File: config.mk
export PLATFORM = ihp-sg13g2
export DESIGN_NAME = composite_timing_gen
export DESIGN_NICKNAME = d
export VERILOG_FILES = /design/src/rtl/composite_timing_gen.sv
export SDC_FILE = /design/constraint.sdc
export NUM_CORES = 1
export LEC_CHECK = 0
export BUFFER_PORTS_ARGS = -buffer_cell sg13g2_buf_2
export CORE_ASPECT_RATIO = 1.4
export CORE_MARGIN = 25
export CORE_UTILIZATION = 53
export DETAILED_ROUTE_END_ITERATION = 16
export GPL_TIMING_DRIVEN = 0
export PLACE_DENSITY = 0.78
export SYNTH_ARGS = -nofsm -noshare
export SYNTH_HDL_FRONTEND = slang
export SYNTH_SLANG_ARGS = --single-unit
File: constraint.sdc
create_clock -name clk -period 1.3 [get_ports clk]
set_input_delay 0 -clock clk [delete_from_list [all_inputs] [get_ports clk]]
set_output_delay 0 -clock clk [all_outputs]
set_load 0.05 [all_outputs]
File: src/rtl/composite_timing_gen.sv
// Composite-video timing generator: H/V counters, serrated vsync, pixel fetch,
// and a two-stage output pipeline driving a resistor-ladder DAC code.
module composite_timing_gen #(
  parameter int DAC_BITS     = 2,
  parameter int LINE_CYCLES  = 1716,
  parameter int HSYNC_CYCLES = 127,
  parameter int ACTIVE_START = 310,
  parameter int PIXELS       = 256,
  parameter int PIXEL_CYCLES = 5,
  parameter int LINES        = 262,
  parameter int ACTIVE_LINES = 240,
  parameter int VSYNC_LINE   = 248,
  parameter int VSYNC_LINES  = 3
) (
  input  logic                        clk,
  input  logic                        reset,
  input  logic [DAC_BITS-1:0]         pixel_data,
  output logic                        pixel_req,
  output logic [$clog2(PIXELS)-1:0]   pixel_x,
  output logic [$clog2(LINES)-1:0]    pixel_y,
  output logic [DAC_BITS-1:0]         dac,
  output logic                        line_start,
  output logic                        frame_start
);

  localparam int HW = $clog2(LINE_CYCLES + 1);
  localparam int VW = $clog2(LINES + 1);
  localparam int XW = $clog2(PIXELS);
  localparam int YW = $clog2(LINES);
  localparam int PW = $clog2(PIXEL_CYCLES + 1);
  localparam int VID_END = ACTIVE_START + PIXELS * PIXEL_CYCLES;

  localparam logic [HW-1:0] H_LAST  = HW'(LINE_CYCLES - 1);
  localparam logic [HW-1:0] H_SYNC  = HW'(HSYNC_CYCLES);
  localparam logic [HW-1:0] H_AS    = HW'(ACTIVE_START);
  localparam logic [HW-1:0] H_FETCH = HW'(ACTIVE_START - 2);
  localparam logic [HW-1:0] H_VEND  = HW'(VID_END);
  localparam logic [HW-1:0] H_SERR  = HW'(LINE_CYCLES - HSYNC_CYCLES);
  localparam logic [VW-1:0] V_LAST  = VW'(LINES - 1);
  localparam logic [VW-1:0] V_ACT   = VW'(ACTIVE_LINES);
  localparam logic [VW-1:0] V_VS0   = VW'(VSYNC_LINE);
  localparam logic [VW-1:0] V_VS1   = VW'(VSYNC_LINE + VSYNC_LINES);
  localparam logic [XW-1:0] X_LAST  = XW'(PIXELS - 1);
  localparam logic [PW-1:0] P_LAST  = PW'(PIXEL_CYCLES - 1);
  localparam logic [DAC_BITS-1:0] TIP   = '0;
  localparam logic [DAC_BITS-1:0] BLACK = DAC_BITS'(1);

  if (ACTIVE_START < HSYNC_CYCLES + 2) begin : g_chk_as
    $error("ACTIVE_START too close to hsync");
  end
  if (VID_END > LINE_CYCLES) begin : g_chk_vid
    $error("active video overruns the line");
  end
  if (VSYNC_LINE + VSYNC_LINES > LINES) begin : g_chk_vs
    $error("vsync lines overrun the frame");
  end
  if (ACTIVE_LINES > VSYNC_LINE) begin : g_chk_al
    $error("active lines overlap vsync");
  end
  if (PIXEL_CYCLES < 1) begin : g_chk_pc
    $error("PIXEL_CYCLES must be at least 1");
  end

  typedef enum logic [1:0] {LN_ACTIVE, LN_BLANK, LN_VSYNC} line_t;
  typedef enum logic [1:0] {
    PH_SYNC, PH_BACK, PH_VIDEO, PH_FRONT
  } phase_t;

  logic [HW-1:0]       h_q, h_d;
  logic [VW-1:0]       v_q, v_d;
  logic [DAC_BITS-1:0] lvl_q, lvl_d, dac_q;
  logic [DAC_BITS-1:0] code_q, code;
  logic                ls1_q, fs1_q, ls_q, fs_q;
  logic                req_q, req_d, cap_q, on_q, on_d;
  logic [XW-1:0]       x_q, x_d;
  logic [YW-1:0]       y_q, y_d;
  logic [PW-1:0]       ph_q, ph_d;
  line_t               line;
  phase_t              phase;
  logic                wrap;

  assign wrap = (h_q == H_LAST);
  assign h_d  = wrap ? '0 : h_q + 1'b1;
  assign v_d  = !wrap ? v_q : (v_q == V_LAST) ? '0 : v_q + 1'b1;

  // A zero pixel code would read as a sync tip, so it is lifted to black.
  assign code = (code_q == TIP) ? BLACK : code_q;

  always_comb begin
    line = LN_BLANK;
    if (v_q < V_ACT)
      line = LN_ACTIVE;
    else if (v_q >= V_VS0 && v_q < V_VS1)
      line = LN_VSYNC;
    phase = PH_FRONT;
    if (h_q < H_SYNC)      phase = PH_SYNC;
    else if (h_q < H_AS)   phase = PH_BACK;
    else if (h_q < H_VEND) phase = PH_VIDEO;
    lvl_d = BLACK;
    unique case (line)
      LN_ACTIVE: begin
        if (phase == PH_SYNC)       lvl_d = TIP;
        else if (phase == PH_VIDEO) lvl_d = code;
      end
      LN_VSYNC: lvl_d = (h_q < H_SERR) ? TIP : BLACK;
      default:  lvl_d = (phase == PH_SYNC) ? TIP : BLACK;
    endcase
  end

  // Fetch schedule runs on the next-state count so the strobe is registered.
  always_comb begin
    req_d = 1'b0;
    x_d   = x_q;
    y_d   = y_q;
    ph_d  = ph_q;
    on_d  = on_q;
    if (h_d == H_FETCH && v_d < V_ACT) begin
      req_d = 1'b1;
      x_d   = '0;
      y_d   = YW'(v_d);
      ph_d  = '0;
      on_d  = 1'b1;
    end else if (on_q) begin
      if (ph_q == P_LAST) begin
        ph_d = '0;
        if (x_q == X_LAST) begin
          on_d = 1'b0;
        end else begin
          req_d = 1'b1;
          x_d   = x_q + 1'b1;
        end
      end else begin
        ph_d = ph_q + 1'b1;
      end
    end
  end

  always_ff @(posedge clk) begin
    if (reset) begin
      h_q    <= '0;
      v_q    <= '0;
      lvl_q  <= BLACK;
      dac_q  <= BLACK;
      ls1_q  <= 1'b0;
      fs1_q  <= 1'b0;
      ls_q   <= 1'b0;
      fs_q   <= 1'b0;
      req_q  <= 1'b0;
      cap_q  <= 1'b0;
      code_q <= '0;
      on_q   <= 1'b0;
      x_q    <= '0;
      y_q    <= '0;
      ph_q   <= '0;
    end else begin
      h_q    <= h_d;
      v_q    <= v_d;
      lvl_q  <= lvl_d;
      dac_q  <= lvl_q;
      ls1_q  <= (h_q == '0);
      fs1_q  <= (h_q == '0) && (v_q == '0);
      ls_q   <= ls1_q;
      fs_q   <= fs1_q;
      req_q  <= req_d;
      cap_q  <= req_q;
      if (cap_q) code_q <= pixel_data;
      on_q   <= on_d;
      x_q    <= x_d;
      y_q    <= y_d;
      ph_q   <= ph_d;
    end
  end

  assign pixel_req   = req_q;
  assign pixel_x     = x_q;
  assign pixel_y     = y_q;
  assign dac         = dac_q;
  assign line_start  = ls_q;
  assign frame_start = fs_q;

endmodule
; ---- Word level (Yosys, flattened, before mapping)
; Cells that the tools add are included.
[word_totals]
reg_bits = 53
word_cells = 67
out_inout_bits = 22
in_bits = 4
[op_classes]
reduce_logical = 10
bitwise_logic = 1
n_eq_ne = 7
n_mux = 22
order_cmp = 8
add_sub_neg = 4
[ops]
columns = operator, count
row1 = "< comparator 9 x 8 -> 1 bit, second input constant", 3
row2 = "< comparator 11 bit, second input constant", 2
row3 = two-way mux 9 bit, 2
row4 = two-way mux 2 bit, 7
row5 = "adder 11 x 1 -> 11 bit, second input constant", 1
row6 = "== test 11 bit, second input constant", 1
row7 = "== test 11 x 9 -> 1 bit, second input constant", 1
row8 = zero test 11 bit, 1
row9 = "< comparator 11 x 7 -> 1 bit, second input constant", 1
row10 = "< comparator 11 x 9 -> 1 bit, second input constant", 1
row11 = two-way mux 11 bit, 1
row12 = two-way mux 1 bit, 10
row13 = "adder 9 x 1 -> 9 bit, second input constant", 1
row14 = "== test 9 bit, second input constant", 1
row15 = "greater-or-equal comparator 9 x 8 -> 1 bit, second input constant", 1
row16 = zero test 9 bit, 1
row17 = "adder 8 x 1 -> 8 bit, second input constant", 1
row18 = "== test 8 bit, second input constant", 1
row19 = zero test 2 bit, 3
row20 = "== test 2 bit, second input constant", 2
row21 = one-hot mux 2 bit (2 select lines), 1
row22 = "adder 3 x 1 -> 3 bit, second input constant", 1
row23 = "== test 3 bit, second input constant", 1
row24 = logical AND 1 bit, 3
row25 = 4 further kinds, 4

; ---- Depth between registers and ports, before layout
[logic_depth]
depth_word = 8
depth_mapped = 9
depth_no_buf = 6

; ---- Worst setup path before layout
; No wires, ideal clock.
[synth_timing]
kind = reg2reg
start = register h_q[2]
end = register y_q[0], in the netlist pixel_y[0]
period_less_slack_ns = 1.377
arrival_ns = 1.259
stages_incl_launch_ff = 8
path_slack_ns = -0.077
required_time_ns = 1.182
n_path_buf = 1
cell_sequence = dfrbpq_1 -> nand4_1 -> nor3_2 -> mux2_2 -> nor2b_2 -> nand4_1 -> buf_4 -> mux2_1
[synth_via]
elab_chain_len = 4
word_cells_on_any_way = 7
classes_between = 1 x add/sub / 1 x order compare / 2 x eq/ne / 2 x mux / 1 x reduce/logical
[synth_lines]
columns = element, line_no
row1 = from (decl), 69  ; logic [HW-1:0] h_q, h_d;
row2 = from (signal assigned), 140  ; h_q <= '0;
row3 = from (signal assigned), 156  ; h_q <= h_d;
row4 = adder 11 x 1 -> 11 bit / == test 11 bit (equally long branches), "83, 82"
row5 = two-way mux 11 bit / two-way mux 9 bit (equally long branches), "83, 84"
row6 = == test 11 x 9 -> 1 bit / < comparator 9 x 8 -> 1 bit (equally long branches), 117  ; if (h_d == H_FETCH && v_d < V_ACT) begin
row7 = logical AND 1 bit, 117
row8 = to (signal assigned), 169  ; y_q <= y_d;
row9 = to (decl), 76  ; logic [YW-1:0] y_q, y_d;
; Several ways; a longest one is shown, not always the timed one.
; A chain may end at the register's enable or synchronous reset.

; ---- Worst setup path in the final report
[layout_timing]
start = register h_q[5]
end = register x_q[1], in the netlist pixel_x[1]
[layout_via]
elab_chain_len = 5
word_cells_on_any_way = 8
classes_between = 1 x add/sub / 1 x order compare / 2 x eq/ne / 2 x mux / 2 x reduce/logical
[layout_lines]
columns = element, line_no
row1 = adder 11 x 1 -> 11 bit / == test 11 bit (equally long branches), "83, 82"
row2 = two-way mux 11 bit / two-way mux 9 bit (equally long branches), "83, 84"
row3 = == test 11 x 9 -> 1 bit / < comparator 9 x 8 -> 1 bit (equally long branches), 117
row4 = logical AND 1 bit *, 117
row5 = OR reduction 2 bit (no source line) *, n/a
row6 = to (signal assigned), 152  ; x_q <= '0;
row7 = to (signal assigned), 168  ; x_q <= x_d;
row8 = to (decl), 75  ; logic [XW-1:0] x_q, x_d;
; Every way passes the cells marked *; elsewhere a longest branch is shown, timed or not.

==> results.txt <==
Total power for the finished layout comes to 3.00 mW. The run gives 9.21 ps as the setup clock skew after layout. Sequential elements use 53.3% of the synthesized area.

TritonCTS built the clock tree. The tool flagged a number of max-cap violations equal to 0. For this block, wires on Metal2 add up to 5040 um.

On the final layout, the worst hold slack is 263 ps. The run gives 1550 ps as the worst endpoint data arrival time. After synthesis, the largest family of logic cells by area is simple AND/OR/NAND/NOR gates.

By startpoint and endpoint, the worst setup path is classified as reg2reg. The number of antenna violations at the first check in global routing is 0. The share of the synthesized area in the top cell type is 53.3%, and the detailed-router iteration count before antenna repair is 4. The number of antenna diodes in the final layout is 0.

Counting the fill cells in the layout gives 424. In this run, CTS created clock tree buffers numbering 9. After synthesis, the netlist uses 34 different library cells. The final critical delay including setup and external delays was 1430 ps; the largest vdd supply drop was 2.50 mV. The internal power of the cells is 2.56 mW.

By area the synthesized netlist is led by sg13g2_dfrbpq_1 (53%), sg13g2_nor2_1 (5.8%), sg13g2_xnor2_1 (4.2%). 26 I/O pins were placed. The commonest register cell after synthesis was sg13g2_dfrbpq_1. STA classifies the critical path endpoint as a register. The logs give 0 for the tapcell count and 20 for the number of setup violations in the final report. For the starting density of the core, the log shows 55.5%. For the detailed-route via count, the log shows 2219.

At the pin with the least slew margin, the transition time is 222 ps. The run gives 74.3% as the share of power burned in registers. For the clock sink count, the log shows 53. After the first detailed-routing iteration, the DRC count stood at 241.

The synthesized design spends more area on one cell type than any other, namely sg13g2_dfrbpq_1. The core footprint was 8790 um2; the area of the multi-input gates was 2150 um2. The number of max-fanout violations in the final report is 0, and the die outline area is 21400 um2.

In the detailed route, the total length drawn on Metal4 is 525 um. The final worst setup slack is -134 ps, and the global router's overall resource usage is 5.73%. The parity-gate share of the synthesized area counting xor and xnor cells is 6.55%. CTS placed an instance of sg13g2_buf_4 at the clock tree root. The run gives 3 as the maximum level of the CTS H-tree. The later-pin clock latency in the skew report came out at 240 ps. Clock-pin slew was measured on the worst setup and hold paths at 50 ps. The wire length after detailed routing came out at 8940 um. The power density of the placed cells is 487 nW/um2, and the number of port buffers is 24.

The max-slew headroom at the worst pin came out at 91.1%. The commonest cells after synthesis are sg13g2_dfrbpq_1 (53), sg13g2_nor2_1 (39), sg13g2_nand2_1 (20), sg13g2_nor2b_1 (20), sg13g2_xnor2_1 (14). Summing every instance area after synthesis gives 4880 um2. Height of the die: 163 um. The share of cells above drive strength 1 came out at 20.7%.

The maximum fanout encountered on the critical timing path is 8. After synthesis the netlist holds a flip-flop and latch count of 53. The total number of yosys warnings is 1, and the average instance area after synthesis is 17.6 um2.

The width of the die was 131 um; the number of buffers on the longest clock path was 2. The floorplan has 29 rows. Setup repair after global routing could not meet its margin everywhere. The HPWL after detailed placement is 5860 um. The checks that failed: setup timing. The ratio of final minimum period to clock period works out to 110%. The first global-routing pass estimated 14000 um of wire. Among all stages on the critical path, the largest delay is contributed by sg13g2_mux2_2.

The run gives 0 as the number of failing hold endpoints at the final stage. The logs give 409 for the net total in the final layout and 3370 um for the Metal3 layer wire length in the routed design. The layout-stage area growth over the synthesis result is 26.1%. The tools report the type of origin of the critical path as a register. The part of the power in combinational logic is 3.7%. The post-detailed-route DRC marker count is 0, and the mean routed wirelength per cell is 21.8 um.

Routability-driven placement finished with a final weighted congestion of 0.465. For this run the aggregate overflow at the end of global routing stands at 0. Setup total negative slack on the finished layout was measured at -1920 ps.

The share of total power in the clock network is 22.0%, and the number of instances in the synthesized netlist is 277. The synthesized netlist devotes 26.9% of its cell area to simple gates. The highest cell delay on the worst timing path is 220 ps, and the top achievable clock speed is 697 MHz. For the required time of the worst setup path, the log shows 1410 ps. Once detail routing completed, the nets flagged for antenna violations numbered 0.

The number of max-slew violations in the final report was 0; the complex-gate fraction of the synthesized area was 5.69%. The min-delay analysis places its worst path in the category reg2reg. Net switching is 14.5% of the power. The number of global-route vias before repair came out at 2270. Across the whole layout, storage elements account for 2620 um2. In the post-synthesis netlist, the cell with the most instances is sg13g2_dfrbpq_1. The flow ran to the end, but the final reports show violations. For the leakage dissipation, the log shows 196 nW.

The pin count of the biggest net entering global routing was 9. Using the TritonRoute via totals, the vias-per-cell ratio works out to 5.41. The analysis attributes to net switching a power of 0.435 mW. The critical path goes through buf_1 -> nand2_1 -> nor3_2 -> mux2_2 -> buf_8 -> nand4_1 -> nand2_1 -> buf_2 -> buf_8 -> nor2_2. Measured against the total synthesized area, the mux share comes to 3.01%.
cells by family (layout without fill, tap and decap cells):
| logic type | Yosys count | count (layout) |
|---|---|---|
| other cells | 1 | 53 |
| compound gates | 28 | 28 |
| simple gates | 144 | 144 |
| xor+xnor | 22 | 22 |
| mux | 8 | 8 |
| buf+inv | 21 | 102 |
| flops | 53 | 53 |
flip-flops by register name (all words and copies together), names as in the netlist, 2 cells and up:
| name | count |
|---|---|
| dac | 2 |
| code_q | 2 |
| h_q | 11 |
| pixel_y | 9 |
| lvl_q | 2 |
| pixel_x | 8 |
| ph_q | 3 |
| v_q | 9 |
timing repair:
item	in CTS	in global routing
setup buffers	29	18
pin swaps	14	10
hold endpoints to repair	6	0
gates resized for setup	32	15
endpoints found under the setup margin	36	36
hold buffers	3	0
routing by layer:
metal	global-route usage [%]	part of all wire [%]	vias to the layer above
Metal1	-	-	1181
Metal2	15.9	56	949
Metal3	7.73	38	89
Metal4	0.433	5.9	0
Metal5	0	0	-
path summary, 6_finish.rpt:
check | start | to | slack, ps | cells past startpoint
setup reg to reg | h_q[5] | pixel_x[1] | -130 | 10
setup / recovery | h_q[5] | pixel_x[1] | -130 | 10
hold / removal | fs1_q | frame_start | 260 | 1
hold reg to reg | fs1_q | frame_start | 260 | 1
critical path: cells and delay by family, from the launching register on:
kind,cells,cell delay [ps]
buffers and inverters,4,370
DFF,1,210
muxes,1,220
and+or+nand+nor,5,480
placed cells by master (no fill, tap or decap), types with 8 or more instances in the layout:
master / instances
sg13g2_dfrbpq_1: 42
sg13g2_inv_1: 12
sg13g2_buf_2: 30
sg13g2_dfrbpq_2: 11
sg13g2_o21ai_1: 12
sg13g2_nor2_1: 30
sg13g2_tiehi: 53
sg13g2_nand2_1: 19
sg13g2_buf_1: 37
sg13g2_xor2_1: 8
sg13g2_nor2_2: 9
sg13g2_nor2b_1: 20
sg13g2_a21oi_1: 10
sg13g2_nand4_1: 8
sg13g2_nor3_1: 11
sg13g2_buf_4: 14
sg13g2_xnor2_1: 14
power groups by stage:
stage	combinational, mW	clock [mW]	sequential (mW)
final	0.112	0.659	2.22
after global routing	0.123	0.741	2.22
after CTS	0.101	0.682	2.22
after detailed placement	0.0816	0	2.26
after global placement	0.0787	0	2.26
after floorplan	0.0532	0	2.27
metrics by stage:
stage | utilization [%] | area [um2] | worst slack (ps) | cells
after floorplan | - | 5260 | -48.0 | 329
after global placement | 62.3 | 5480 | -262 | 353
after detailed placement | 62.9 | 5530 | -625 | 360
after CTS | 69.0 | 6060 | -166 | 401
after global routing | 70.0 | 6150 | -239 | 410
final | 70.0 | 6150 | -134 | 410
cell type report:
class	instances	share of cell area (%)
timing repair buffer	69	10.6
tie	53	6.26
buffer	8	1.98
clock inverter	3	0.266
multi-input combinational	202	34.9
sequential	53	42.6
inverter	9	0.797
clock buffer	13	2.60
No activity file was read; power rests on OpenSTA's default activity.
